`src/rtl/shift_unit.sv`:
```
// shift_unit: multicycle SLL/SRL/SRA/ROR unit that moves one bit position per clock
module shift_unit #(
    parameter int WIDTH = 32,
    parameter int SHW   = 5
) (
    input  logic             clk,
    input  logic             reset,
    input  logic             start,
    input  logic [1:0]       op,
    input  logic [SHW-1:0]   shamt,
    input  logic [WIDTH-1:0] data_in,
    output logic [WIDTH-1:0] data_out,
    output logic             busy,
    output logic             done
);
    typedef enum logic [1:0] {IDLE, SHIFT, DONE} state_t;
    state_t state, state_nx;
    logic [SHW-1:0] cnt;
    logic [1:0] op_q;
    logic [WIDTH-1:0] stepped;
    always_ff @(posedge clk)
        state <= reset ? IDLE : state_nx;
    always_comb begin
        state_nx = IDLE;
        state_nx = state == IDLE  ? (start ? SHIFT : IDLE) :
                   state == SHIFT ? (cnt == '0 ? DONE : SHIFT) : IDLE;
    end
    always_comb begin
        stepped = '0;
        stepped = op_q == 2'b00 ? {data_out[WIDTH-2:0], 1'b0} :
                  op_q == 2'b01 ? {1'b0, data_out[WIDTH-1:1]} :
                  op_q == 2'b10 ? {data_out[WIDTH-1], data_out[WIDTH-1:1]} :
                                  {data_out[0], data_out[WIDTH-1:1]};
    end
    always_ff @(posedge clk) begin
        if (reset) begin
            data_out <= '0;
            cnt      <= '0;
            op_q     <= '0;
        end else if (state == IDLE && start) begin
            data_out <= data_in;
            cnt      <= shamt;
            op_q     <= op;
        end else if (state == SHIFT && cnt != '0) begin
            data_out <= stepped;
            cnt      <= cnt - 1'b1;
        end
    end
    assign busy = state != IDLE;
    assign done = state == DONE;
endmodule

```
`config.mk`:
```
export PLATFORM = ihp-sg13g2
export DESIGN_NAME = shift_unit
export DESIGN_NICKNAME = d
export VERILOG_FILES = /design/src/rtl/shift_unit.sv
export SDC_FILE = /design/constraint.sdc
export NUM_CORES = 1
export LEC_CHECK = 0
export ABC_CLOCK_PERIOD_IN_PS = 1900
export BUFFER_PORTS_ARGS = -buffer_cell sg13g2_buf_4
export CAP_MARGIN = 5
export CORE_ASPECT_RATIO = 1.2
export CORE_UTILIZATION = 30
export CTS_CLUSTER_SIZE = 5
export DETAILED_ROUTE_END_ITERATION = 8
export MAX_ROUTING_LAYER = Metal4
export SKIP_LAST_GASP = 1
export SLEW_MARGIN = 20
export SYNTH_ARGS = -nofsm -noshare
export SYNTH_HDL_FRONTEND = slang
export SYNTH_SLANG_ARGS = --single-unit
```
`constraint.sdc`:
```
create_clock -name clk -period 1.9 [get_ports clk]
set_input_delay 0.285 -clock clk [delete_from_list [all_inputs] [get_ports clk]]
set_output_delay 0.285 -clock clk [all_outputs]
set_load 0.005 [all_outputs]
```
`ihp-sg13g2_excerpts/config.mk`:
```
# From ihp-sg13g2/config.mk (excerpt)
# A value set with ?= is a default, which the design's own settings replace.
export DONT_USE_CELLS += \
sg13g2_lgcp_1 \
sg13g2_sighold \
sg13g2_slgcp_1 \
sg13g2_dfrbp_2
export MIN_ROUTING_LAYER    ?= Metal2
export MAX_ROUTING_LAYER    ?= Metal5
```
`ihp-sg13g2_excerpts/tech.lef`:
```
# From ihp-sg13g2/lef/sg13g2_tech.lef (excerpt)
LAYER Metal2
  TYPE ROUTING ;
  DIRECTION VERTICAL ;
  PITCH 0.48 ;
  WIDTH 0.20 ;
END Metal2
LAYER Metal3
  TYPE ROUTING ;
  DIRECTION HORIZONTAL ;
  PITCH 0.42 ;
  WIDTH 0.20 ;
END Metal3
LAYER Metal4
  TYPE ROUTING ;
  DIRECTION VERTICAL ;
  PITCH 0.48 ;
  WIDTH 0.20 ;
END Metal4
LAYER Metal5
  TYPE ROUTING ;
  DIRECTION HORIZONTAL ;
  PITCH 0.42 ;
  WIDTH 0.20 ;
END Metal5
# From ihp-sg13g2/lef/sg13g2_stdcell.lef (excerpt)
SITE CoreSite
  CLASS CORE ;
  SIZE 0.48 BY 3.78 ;
END CoreSite
```
`ihp-sg13g2_excerpts/setRC.tcl`:
```
# From ihp-sg13g2/setRC.tcl (excerpt)
# Resistance in kohm and capacitance in pF, per um of wire. Final timing uses extracted values instead.
set_layer_rc -layer Metal2 -resistance 2.53519E-03 -capacitance 1.69121E-04
set_layer_rc -layer Metal3 -resistance 1.54329E-03 -capacitance 1.82832E-04
set_layer_rc -layer Metal4 -resistance 6.31424E-04 -capacitance 1.66454E-04
set_layer_rc -layer Metal5 -resistance 6.84051E-04 -capacitance 8.57431E-05
set_wire_rc -signal -resistance 2.07259E-03 -capacitance 1.73072E-04
set_wire_rc -clock -resistance 2.48603E-03 -capacitance 1.44812E-04
```
`ihp-sg13g2_excerpts/cells.lib`:
```
/* Parts of the Liberty data used for synthesis and timing (excerpt, values as in the source). It
   holds, for a selection of cell families, the type with the most total area after synthesis (run
   1). It also covers part of the worst setup path after layout (run 1). Some of that path's arcs
   have their delay table, in full. Of an arc's conditions, only those that set its delay on the
   path are kept. Everything else is left out. */
/* ihp-sg13g2/lib/sg13g2_stdcell_typ_1p20V_25C.lib */
library (sg13g2_stdcell_typ_1p20V_25C) {
  delay_model : table_lookup;
  capacitive_load_unit (1,pf);
  leakage_power_unit : "1pW";
  time_unit : "1ns";
  voltage_unit : "1V";
  nom_temperature : 25;
  nom_voltage : 1.2;
  operating_conditions (sg13g2_stdcell_typ_1p20V_25C) {
    process : 1;
    temperature : 25;
    voltage : 1.2;
  }
  lu_table_template (TIMING_DELAY_7x7ds1) {
    variable_1 : input_net_transition;
    variable_2 : total_output_net_capacitance;
  }
  cell (sg13g2_a22oi_1) {
    area : 10.8486;
    cell_leakage_power : 138.865;
    pin (Y) {
      direction : "output";
      function : "!((A1*A2)+(B1*B2))";
      timing () {
        related_pin : "A2";
        timing_sense : negative_unate;
        timing_type : combinational;
        when : "(A1 * B1)";
        cell_fall (TIMING_DELAY_7x7ds1) {
          index_1 ("0.0186, 0.0966, 0.174, 0.3294, 0.6408, 1.263, 2.5074");
          index_2 ("0.001, 0.0234, 0.039, 0.0648, 0.108, 0.18, 0.3");
          values ( \
            "0.0483823, 0.143352, 0.207556, 0.313234, 0.489833, 0.783476, 1.27286", \
            "0.0785711, 0.180684, 0.24529, 0.35105, 0.527692, 0.821877, 1.31111", \
            "0.0991092, 0.213344, 0.280313, 0.387183, 0.563914, 0.857796, 1.34772", \
            "0.128457, 0.267354, 0.341973, 0.455268, 0.635353, 0.929886, 1.41931", \
            "0.169431, 0.35269, 0.443231, 0.572798, 0.768603, 1.07312, 1.56514", \
            "0.22376, 0.479604, 0.596449, 0.759849, 0.99071, 1.33081, 1.84813", \
            "0.296955, 0.653392, 0.818748, 1.03711, 1.3335, 1.7479, 2.33821" \
          );
        }
      }
    }
    pin (A1) {
      direction : "input";
      capacitance : 0.00310361;
      rise_capacitance : 0.00308057;
      fall_capacitance : 0.00312665;
    }
    pin (A2) {
      direction : "input";
      capacitance : 0.00309569;
      rise_capacitance : 0.00314706;
      fall_capacitance : 0.00304433;
    }
    pin (B1) {
      direction : "input";
      capacitance : 0.00303787;
      rise_capacitance : 0.00317505;
      fall_capacitance : 0.0029007;
    }
    pin (B2) {
      direction : "input";
      capacitance : 0.00301539;
      rise_capacitance : 0.00307879;
      fall_capacitance : 0.002952;
    }
  }
  cell (sg13g2_buf_2) {
    area : 9.072;
    pin (X) {
      direction : "output";
      function : "A";
      timing () {
        related_pin : "A";
        timing_sense : positive_unate;
        timing_type : combinational;
        cell_rise (TIMING_DELAY_7x7ds1) {
          index_1 ("0.0186, 0.0966, 0.174, 0.3294, 0.6408, 1.263, 2.5074");
          index_2 ("0.001, 0.0468, 0.078, 0.1296, 0.216, 0.36, 0.6");
          values ( \
            "0.0560683, 0.126202, 0.169967, 0.241918, 0.362315, 0.562233, 0.895548", \
            "0.0935084, 0.164723, 0.20844, 0.280341, 0.400506, 0.601202, 0.934418", \
            "0.117733, 0.190429, 0.234213, 0.306203, 0.42641, 0.626761, 0.960431", \
            "0.152792, 0.229717, 0.272788, 0.344359, 0.46425, 0.664215, 0.997503", \
            "0.200937, 0.287749, 0.330368, 0.401223, 0.520785, 0.719891, 1.05289", \
            "0.26609, 0.368462, 0.411913, 0.48229, 0.601108, 0.800279, 1.13212", \
            "0.354724, 0.48041, 0.528316, 0.600564, 0.719995, 0.917843, 1.24889" \
          );
        }
      }
    }
    pin (A) {
      direction : "input";
      capacitance : 0.00261926;
      rise_capacitance : 0.002663;
      fall_capacitance : 0.00257552;
    }
  }
  cell (sg13g2_buf_8) {
    area : 23.5872;
    cell_leakage_power : 692.69;
    pin (X) {
      direction : "output";
      function : "A";
    }
    pin (A) {
      direction : "input";
      capacitance : 0.00856578;
      rise_capacitance : 0.00870885;
      fall_capacitance : 0.00842272;
    }
  }
  cell (sg13g2_dfrbpq_1) {
    area : 48.9888;
    cell_leakage_power : 510.516;
    pin (Q) {
      direction : "output";
      function : "IQ";
    }
    pin (CLK) {
      direction : "input";
      capacitance : 0.00276968;
      rise_capacitance : 0.00296935;
      fall_capacitance : 0.00253673;
    }
    pin (D) {
      direction : "input";
      capacitance : 0.00141962;
      rise_capacitance : 0.00140953;
      fall_capacitance : 0.00142972;
    }
    pin (RESET_B) {
      direction : "input";
      capacitance : 0.00508666;
      rise_capacitance : 0.00509659;
      fall_capacitance : 0.00507838;
    }
    ff (IQ,IQN) {
      clear : "RESET_B'";
      clocked_on : "CLK";
      next_state : "D";
    }
  }
  cell (sg13g2_inv_1) {
    area : 5.4432;
    cell_leakage_power : 63.0032;
    pin (Y) {
      direction : "output";
      function : "!(A)";
    }
    pin (A) {
      direction : "input";
      capacitance : 0.00286745;
      rise_capacitance : 0.0029192;
      fall_capacitance : 0.00281571;
    }
  }
  cell (sg13g2_mux2_1) {
    area : 18.144;
    cell_leakage_power : 246.339;
    pin (X) {
      direction : "output";
      function : "(!S*A0)+(S*A1)";
    }
    pin (A0) {
      direction : "input";
      capacitance : 0.00278055;
      rise_capacitance : 0.00282301;
      fall_capacitance : 0.00273808;
    }
    pin (A1) {
      direction : "input";
      capacitance : 0.00288461;
      rise_capacitance : 0.0029269;
      fall_capacitance : 0.00284232;
    }
    pin (S) {
      direction : "input";
      capacitance : 0.00505031;
      rise_capacitance : 0.00509659;
      fall_capacitance : 0.00500403;
    }
  }
}
```
Use of the excerpt's cells after synthesis (run 1)
{"cell_type": "dfrbpq_1", "count": 41, "area_um2": 2008.5}
{"cell_type": "mux2_1", "count": 61, "area_um2": 1106.8}
{"cell_type": "a22oi_1", "count": 30, "area_um2": 325.5}
{"cell_type": "inv_1", "count": 38, "area_um2": 206.8}
{"cell_type": "buf_8", "count": 4, "area_um2": 94.3}
{"cell_type": "buf_2", "count": 8, "area_um2": 72.6}
{"cell_type": "types not in the excerpt (24)", "count": 63, "area_um2": 611.5}
{"cell_type": "all cells", "count": 245, "area_um2": 4426.0}

Slew, load and delay along the final worst setup path (run 1)
Loads are pin plus wire capacitance. Wire resistance can move a delay away from a plain table lookup.
{"block": "layout_path_start", "path_type": "register to register", "launch_clk_at_ns": 0.2251}
{"cell_type": "dfrbpq_1", "arc": "CLK to Q", "edges": "rise to fall", "input_wire_delay_ns": 0.0000, "input_transition_ns": 0.0444, "fanout": 5, "load_pF": 0.0236, "cell_delay_ns": 0.2218}
{"cell_type": "nor3_2", "arc": "A to Y", "edges": "fall to rise", "input_wire_delay_ns": 0.0003, "input_transition_ns": 0.0782, "fanout": 4, "load_pF": 0.0196, "cell_delay_ns": 0.1729}
{"cell_type": "nand3_1", "arc": "C to Y", "edges": "rise to fall", "input_wire_delay_ns": 0.0002, "input_transition_ns": 0.1552, "fanout": 2, "load_pF": 0.0106, "cell_delay_ns": 0.1595}
{"cell_type": "a21oi_2", "arc": "A1 to Y", "edges": "fall to rise", "input_wire_delay_ns": 0.0001, "input_transition_ns": 0.1226, "fanout": 8, "load_pF": 0.0411, "cell_delay_ns": 0.2010}
{"cell_type": "buf_2", "arc": "A to X", "edges": "rise to rise", "input_wire_delay_ns": 0.0002, "input_transition_ns": 0.1904, "fanout": 7, "load_pF": 0.0338, "cell_delay_ns": 0.1734}
{"cell_type": "buf_1", "arc": "A to X", "edges": "rise to rise", "input_wire_delay_ns": 0.0008, "input_transition_ns": 0.0814, "fanout": 8, "load_pF": 0.0349, "cell_delay_ns": 0.1745}
{"cell_type": "a22oi_1", "arc": "A2 to Y", "edges": "rise to fall", "input_wire_delay_ns": 0.0005, "input_transition_ns": 0.1479, "fanout": 1, "load_pF": 0.0038, "cell_delay_ns": 0.1060}
{"cell_type": "inv_1", "arc": "A to Y", "edges": "fall to rise", "input_wire_delay_ns": 0.0000, "input_transition_ns": 0.0725, "fanout": 1, "load_pF": 0.0031, "cell_delay_ns": 0.0416}
{"block": "layout_path_end", "t_arrival_ns": 1.4779, "required_time_ns": 2.0072, "setup_slack_ns": 0.5293}

==> impl_metrics.py, run 1 <==
metrics = {
    "run_status": {
        "status": "completed",
    },
    "synthesis": {
        "syn-cell-area_um2": 4427,
        "synth_seq_cells": 41,
        "netlist_instances": 245,
        "yosys_warnings": 1,
        "synth_area_leaders": "dfrbpq_1, mux2_1, a22oi_1",
        "ys.flop_type": "dfrbpq_1",
        "synth_top_area_share_pct": 45.38,
        "yosys.area.top_type": "dfrbpq_1",
        "ys_seq_area_share_pct": 45.38,
        "syn_area_per_cell_um2": 18.07,
        "synth.distinct_cells": 30,
    },
    "clocking": {
        "htree_levels": 3,
        "postCtsSetupBuffers": 0,
        "hold_buffers": 0,
        "clkSinkCount": 41,
        "cts_buffers": 9,
        "clockBufferDepth": 2,
        "cts_tree": "done",
        "post_cts_resized": 0,
        "clk_pin_slew_ns": 0.04,
        "cts_root_buffer": "buf_4",
        "clk_latency_ns": 0.23,
    },
    "sta": {
        "slew_headroom_pct": 89.17,
        "hold_viol": 0,
        "fin_skew_ns": 0.004558,
        "period_needed_ns": 1.371,
        "timing.setup.tns_ns": 0,
        "worst_slew_pin_slew_ns": 0.2716,
        "setup_ws_ns": 0.5293,
        "drv_fanout": 0,
        "rsz0062_at_grt": "no",
        "finalCritPeriodShare_pct": 72.14,
        "fmax_ghz": 0.7296,
        "setup_violations": 0,
        "finalMaxSlewViolations": 0,
    },
    "power": {
        "peakVddDrop_v": 0.003375,
        "powerDensity_nw_per_um2": 373.2,
        "total_power_mw": 2.208,
        "p_leak_nw": 548.8,
    },
    "floorplanning": {
        "coreArea_um2": 14190,
        "die_h_um": 168.1,
        "io_pins": 76,
        "design.die.area_um2": 24520,
        "die_x_um": 145.9,
        "tap_cells": 0,
        "start_util_pct": 31.20,
        "rows": 34,
    },
    "worst_setup_path": {
        "worstReg2RegStart": "cnt[3]$_SDFFE_PP0P_",
        "cp.required_ns": 2.01,
        "critPathCaptureType": "flop",
        "crit_chain": "nor3_2 -> nand3_1 -> a21oi_2 -> buf_2 -> buf_1 -> a22oi_1 -> inv_1",
        "r2r_setup_slack_ns": 0.53,
        "crit_path_start_kind": "flop",
        "crit_end": "data_out[18]$_SDFFE_PP0P_",
        "cp.arrival_ns": 1.48,
        "crit_start": "cnt[3]$_SDFFE_PP0P_",
        "cpPeakStageDelay_ns": 0.22,
        "path_max_fanout": 8,
        "crit_type": "reg -> reg",
        "rr_worst_depth": 7,
        "reg2reg_to": "data_out[18]$_SDFFE_PP0P_",
        "crit_slowest_cell": "dfrbpq_1",
    },
    "final_layout": {
        "drive_gt1_share_pct": 24.74,
        "layout_common_cells": "buf_4, mux2_1, inv_1",
        "final_nets": 417,
        "diodes": 0,
        "syn_to_final_growth_pct": 33.61,
        "fillers": 898,
        "finalNonFillerCells": 380,
        "finalCoreUtilization_pct": 41.69,
        "final_common_cell": "buf_4",
    },
    "routing": {
        "vias": 1989,
        "remaining_drc_errors": 0,
        "avgViaCountPerCell": 5.234,
        "dr.pass1.iters": 4,
        "wire_per_inst_um": 23.57,
        "first_iter_violations": 86,
        "wl_mm": 8.956,
        "ant_nets": 0,
    },
    "worst_hold_path": {
        "hp-class": "in -> reg",
    },
    "global_routing": {
        "antenna_found_initial": 0,
        "grt_pass1_wl_mm": 13.95,
        "grt_pass1_vias": 2136,
        "grt_overflow": 0,
        "grt_usage_pct": 7.090,
        "grt_max_degree": 9,
    },
    "placement": {
        "hpwl_mm": 7.220,
        "pre_cts_ws_ns": 0.4734,
        "gp_congestion": 0.5971,
        "placed_cells": 364,
        "port_buffers": 75,
    },
    "flow_run": {
        "maxCapViolations": 0,
    },
}
==> flip-flops by register name, indices dropped and copies added, names as in the netlist <==
| name | count |
|---|---|
| op_q | 2 |
| state | 2 |
| cnt | 5 |
| data_out | 32 |
==> layout make-up <==
class | count | area, um2 | share of cell area [%]
sequential | 41 | 2009 | 33.96
timing repair buffer | 94 | 1232 | 20.83
tie | 41 | 297.6 | 5.031
clock inverter | 7 | 38.10 | 0.6442
clock buffer | 9 | 130.6 | 2.209
inverter | 38 | 206.8 | 3.497
multi-input combinational | 150 | 2001 | 33.83
==> layer usage <==
layer | share of wire (%) | wire length [um] | global-route usage, % | up-vias
Metal5 | 0 | 0 | - | -
Metal4 | 0.79 | 71 | 0 | 0
Metal3 | 42 | 3745 | 7.522 | 16
Metal2 | 57 | 5139 | 13.61 | 856
Metal1 | - | - | - | 1117
==> critical path, delay by kind of cell, from the launching register on <==
family,cells,cell delay (ns)
buffers and inverters,3,0.38
AOI/OAI and AO/OA,2,0.31
and+or+nand+nor,2,0.33
DFF,1,0.22
==> how the worst min path moves through the flow <==
stage / from / end / slack (ns) / cells past startpoint
2_1_floorplan: cnt[4]$_SDFFE_PP0P_ / state[1]$_SDFF_PP0_ / 0.28 / 1
3_3_place_gp: cnt[4]$_SDFFE_PP0P_ / state[1]$_SDFF_PP0_ / 0.30 / 1
3_5_place_dp: cnt[4]$_SDFFE_PP0P_ / state[1]$_SDFF_PP0_ / 0.30 / 1
4_1_cts: reset / data_out[0]$_SDFFE_PP0P_ / 0.21 / 2
5_1_grt: reset / data_out[0]$_SDFFE_PP0P_ / 0.21 / 2
6_report: reset / data_out[0]$_SDFFE_PP0P_ / 0.22 / 2
==> metrics by stage <==
stage	instance area [um2]	hold slack, ns
floorplan	4717	0.2772
global placement	5746	0.3015
global route	5915	0.2093
finish	5915	0.2217
CTS	5915	0.2141
detailed placement	5746	0.3020
==> Yosys cell counts, types with 4 or more instances <==
| library cell | instances |
|---|---|
| dfrbpq_1 | 41 |
| nand3_1 | 4 |
| a22oi_1 | 30 |
| a21oi_1 | 8 |
| buf_2 | 8 |
| mux2_1 | 61 |
| buf_8 | 4 |
| nand2_1 | 8 |
| nor3_1 | 4 |
| o21ai_1 | 6 |
| inv_1 | 38 |
| nor2_1 | 6 |
==> cell families after synthesis <==
group,count (synthesis),share of synthesized area [%]
buf+inv,53,9.265
mux,61,25.01
simple gates,42,9.019
flops,41,45.38
compound gates,47,11.17
other cells,1,0.1640
==> where the power goes <==
group          internal (mW)  switching (mW)  total [mW]
clock                  0.185           0.204       0.389
sequential              1.28          0.0622        1.34
combinational          0.287           0.190       0.478
total                   1.75           0.456        2.21
No activity file was read; power rests on OpenSTA's default activity.
==> inputs of run 2 (changes only) <==
- ABC_CLOCK_PERIOD_IN_PS: 1900 -> 1100
- clock period: 1.9 -> 1.1 ns (I/O delays scaled with it)
==> impl_metrics.py, run 2 (same netlist as run 1, synthesis figures left out) <==
metrics = {
    "sta": {
        "setup_violations": 0,
        "worst_slew_pin_slew_ns": 0.1795,
        "hold_slack_ns": 0.09035,
        "hold_viol": 0,
        "finalCritPeriodShare_pct": 96.40,
        "fin_skew_ns": 0.008916,
        "period_needed_ns": 1.060,
        "fmax_ghz": 0.9430,
        "finalMaxSlewViolations": 0,
        "drv_fanout": 0,
        "slew_headroom_pct": 92.84,
    },
    "worst_setup_path": {
        "crit_path_start_kind": "flop",
        "cp.arrival_ns": 1.18,
        "critPathCaptureType": "flop",
        "cp.required_ns": 1.22,
        "path_max_fanout": 8,
        "crit_type": "reg -> reg",
    },
    "clocking": {
        "clk_pin_slew_ns": 0.04,
        "clk_latency_ns": 0.24,
        "cts_tree": "done",
        "cts_root_buffer": "buf_4",
        "clkSinkCount": 41,
        "cts_buffers": 9,
        "htree_levels": 3,
        "hold_buffers": 0,
        "clockBufferDepth": 2,
    },
    "final_layout": {
        "reg_top3": "data_out: 32 flops, cnt: 5 flops",
        "multi_input_area_um2": 2005,
        "diodes": 0,
        "seq_area_um2": 2014,
        "final_nets": 431,
        "fillers": 897,
        "finalCoreUtilization_pct": 43.90,
        "largest_reg_flops": 32,
        "top_register": "data_out",
        "drive_gt1_share_pct": 28.68,
        "final_common_cell": "buf_4",
        "layout_common_cells": "buf_4, mux2_1, inv_1",
        "syn_to_final_growth_pct": 40.70,
    },
    "routing": {
        "vias": 2039,
        "drt-metal2-wl_mm": 5.349,
        "avgViaCountPerCell": 5.175,
        "wl_mm": 9.400,
        "routed-wl-metal4_um": 131,
        "dr_wl_metal3_mm": 3.920,
        "first_iter_violations": 133,
        "remaining_drc_errors": 0,
        "dr.pass1.iters": 6,
        "wire_per_inst_um": 23.86,
        "ant_nets": 0,
    },
    "floorplanning": {
        "coreArea_um2": 14190,
        "tap_cells": 0,
        "start_util_pct": 31.20,
        "design.die.area_um2": 24520,
        "io_pins": 76,
        "rows": 34,
        "die_h_um": 168.1,
        "die_x_um": 145.9,
    },
    "global_routing": {
        "grt_usage_pct": 7.430,
        "grt_pass1_vias": 2168,
        "grt_max_degree": 9,
        "grt_pass1_wl_mm": 14.57,
        "grt_overflow": 0,
        "antenna_found_initial": 0,
    },
    "run_status": {
        "status": "completed",
    },
    "power": {
        "peakVddDrop_v": 0.003901,
        "p_leak_nw": 532.9,
        "powerDensity_nw_per_um2": 636.5,
    },
    "flow_run": {
        "maxCapViolations": 0,
    },
    "placement": {
        "gp_congestion": 0.5987,
        "port_buffers": 75,
        "hpwl_mm": 7.474,
    },
    "worst_hold_path": {
        "hp-class": "in -> reg",
    },
}
## run 2: final cells by class
type | instances | share of cell area (%)
clock inverter | 7 | 0.6117
sequential | 41 | 32.33
multi-input combinational | 150 | 32.19
inverter | 38 | 3.321
tie | 41 | 4.777
timing repair buffer | 108 | 24.67
clock buffer | 9 | 2.097
## run 2: final timing paths
check | startpoint | slack [ns] | depth (start not counted) | endpoint
worst max-delay path | cnt[4]$_SDFFE_PP0P_ | 0.04 | 7 | data_out[14]$_SDFFE_PP0P_
worst min-delay path | reset | 0.09 | 2 | data_out[0]$_SDFFE_PP0P_
worst max register to register | cnt[4]$_SDFFE_PP0P_ | 0.04 | 7 | data_out[14]$_SDFFE_PP0P_
worst min register to register | cnt[4]$_SDFFE_PP0P_ | 0.29 | 1 | state[1]$_SDFF_PP0_
## run 2: through the flow
| step | std cells | TNS (ns) | setup slack [ns] | instance area [um2] | power [mW] |
|---|---|---|---|---|---|
| floorplan | 285 | 0 | 0.1492 | 4717 | 2.861 |
| global placement | 371 | 0 | 0.04921 | 5989 | 3.265 |
| detailed placement | 371 | 0 | 0.03430 | 5989 | 3.279 |
| CTS | 387 | 0 | 0.006779 | 6158 | 3.973 |
| global route | 394 | -0.06562 | -0.01605 | 6229 | 4.157 |
| finish | 394 | 0 | 0.03957 | 6229 | 3.965 |
## run 2: critical path: stages (launching register included)
cell and delay (ns):
dfrbpq_2 0.21, nor3_2 0.14, nand3_1 0.15, a21oi_2 0.14, buf_8 0.11, buf_8 0.08, a22oi_1 0.07, inv_1 0.04
## run 2: power by group
part	switching, mW	internal, mW	total (mW)
Clock	0.367	0.320	0.687
Sequential	0.105	2.21	2.32
Combinational	0.358	0.604	0.962
## run 2: timing repair
action	CTS	global route
setup buffers	0	7
endpoints found under the hold margin	0	0
gates resized for setup	0	6
endpoints found under the setup margin	0	25
## run 2: routing by layer
metal / track usage, % / up-vias / share of wire, %
Metal3: 8.035 / 28 / 42
Metal1: - / 1137 / -
Metal2: 14.06 / 874 / 57
Metal5: - / - / 0
Metal4: 0 / 0 / 1.4
==> inputs of run 3 (changes only) <==
- BUFFER_PORTS_ARGS: -buffer_cell sg13g2_buf_4 -> default
- CORE_UTILIZATION: 30 -> 25
- DONT_BUFFER_PORTS: default -> 1
==> impl_metrics.py, run 3 (same netlist as run 1, synthesis figures left out) <==
metrics = {
    "worst_setup_path": {
        "cp.arrival_ns": 1.11,
        "crit_type": "reg -> reg",
        "cpPeakStageDelay_ns": 0.19,
        "cp.required_ns": 1.16,
        "worstReg2RegStart": "cnt[4]$_SDFFE_PP0P_",
        "crit_chain": "nor3_2 -> nand3_1 -> a21oi_2 -> buf_8 -> buf_1 -> a22oi_1 -> inv_1",
        "crit_start": "cnt[4]$_SDFFE_PP0P_",
        "path_max_fanout": 7,
        "critPathCaptureType": "flop",
        "crit_slowest_cell": "dfrbpq_2",
        "crit_path_start_kind": "flop",
    },
    "placement": {
        "placed_cell_area_um2": 4906,
        "pre_cts_ws_ns": 0.04136,
        "port_buffers": 0,
        "hpwl_mm": 7.559,
        "gp_congestion": 0.6162,
    },
    "global_routing": {
        "grt_usage_pct": 6.525,
        "grt_overflow": 0,
        "busiest_layer": "Metal2",
        "antenna_found_initial": 0,
        "grt_pass1_wl_mm": 14.36,
        "metal4_usage_pct": 0.07803,
        "metal3_usage_pct": 6.679,
        "grt_max_degree": 10,
        "grt_use_metal2_pct": 12.78,
        "grt_pass1_vias": 1927,
    },
    "routing": {
        "first_iter_violations": 98,
        "wl_mm": 9.617,
        "vias": 1850,
        "wire_per_inst_um": 29.41,
        "ant_nets": 0,
        "dr.pass1.iters": 4,
        "avgViaCountPerCell": 5.657,
        "remaining_drc_errors": 0,
    },
    "floorplanning": {
        "start_util_pct": 25.48,
        "tap_cells": 0,
        "die_h_um": 180.8,
        "coreArea_um2": 17370,
        "io_pins": 76,
        "rows": 38,
        "design.die.area_um2": 28290,
        "die_x_um": 156.5,
    },
    "clocking": {
        "clk_pin_slew_ns": 0.03,
        "clk_latency_ns": 0.18,
        "clockBufferDepth": 2,
        "cts_tree": "done",
        "hold_buffers": 0,
        "htree_levels": 3,
        "clkSinkCount": 41,
        "cts_buffers": 9,
        "cts_root_buffer": "buf_8",
    },
    "power": {
        "peakVddDrop_v": 0.005608,
        "p_leak_nw": 777.2,
        "total_power_mw": 4.149,
        "powerDensity_nw_per_um2": 780.7,
    },
    "final_layout": {
        "top_register": "data_out",
        "layout_common_cells": "mux2_1, inv_1, tiehi",
        "reg_top3": "data_out: 32 flops, cnt: 5 flops",
        "final_common_cell": "mux2_1",
        "drive_gt1_share_pct": 11.93,
        "largest_reg_flops": 32,
        "syn_to_final_growth_pct": 20.04,
        "final_cell_area_um2": 5314,
        "finalCoreUtilization_pct": 30.59,
        "seq_area_um2": 2016,
        "diodes": 0,
        "fillers": 1171,
        "multi_input_area_um2": 2001,
        "final_nets": 364,
    },
    "sta": {
        "hold_viol": 0,
        "setup_ws_ns": 0.05677,
        "fmax_ghz": 0.9586,
        "drv_fanout": 0,
        "finalCritPeriodShare_pct": 94.84,
        "rsz0062_at_grt": "yes",
        "fin_skew_ns": 0.002597,
        "period_needed_ns": 1.043,
        "finalMaxSlewViolations": 0,
        "slew_headroom_pct": 92.93,
        "worst_slew_pin_slew_ns": 0.1772,
        "hold_slack_ns": 0.04142,
        "setup_violations": 0,
    },
    "worst_hold_path": {
        "worstHoldStart": "reset",
        "hp-class": "in -> reg",
    },
    "flow_run": {
        "maxCapViolations": 0,
    },
    "run_status": {
        "status": "completed",
    },
}
run 3: critical path: cells and delay by family, from the launching register on:
family / cells / cell delay [ns]
compound gates: 2 / 0.21
buf+inv: 3 / 0.23
flops: 1 / 0.19
simple gates: 2 / 0.29
run 3: cell type report:
cell class / instances / share of cell area, %
sequential: 41 / 37.93
multi-input combinational: 150 / 37.66
timing repair buffer: 41 / 10.21
clock buffer: 9 / 3.995
inverter: 38 / 3.892
tie: 41 / 5.599
clock inverter: 7 / 0.7170
run 3: final timing paths:
check                                   end  slack, ns  depth (start not counted)
setup reg to reg  data_out[27]$_SDFFE_PP0P_       0.06                          7
hold reg to reg        op_q[1]$_SDFFE_PP0P_       0.32                          2
setup / recovery  data_out[27]$_SDFFE_PP0P_       0.06                          7
hold / removal         op_q[1]$_SDFFE_PP0P_       0.04                          1
run 3: where the power goes:
group / switching [mW] / internal, mW
Clock: 0.425 / 0.620
Sequential: 0.119 / 2.22
Combinational: 0.316 / 0.449
run 3: layer usage:
layer   routed length (um)  part of all wire (%)  vias to the layer above
Metal4                 183                   1.9                        0
Metal5                   0                     0                        -
Metal1                   -                     -                     1011
Metal2                5645                    59                      808
Metal3                3788                    39                       31
run 3: metrics by stage:
stage          TNS [ns]  std cells
3_3_place_gp          0        296
2_1_floorplan         0        285
6_report              0        327
4_1_cts               0        312
3_5_place_dp          0        296
5_1_grt        -0.03171        327
run 3: repair_timing:
item / in CTS / in global routing
setup buffers: 0 / 15
endpoints found under the setup margin: 0 / 20
resized for setup: 0 / 8
hold endpoints to repair: 0 / 0
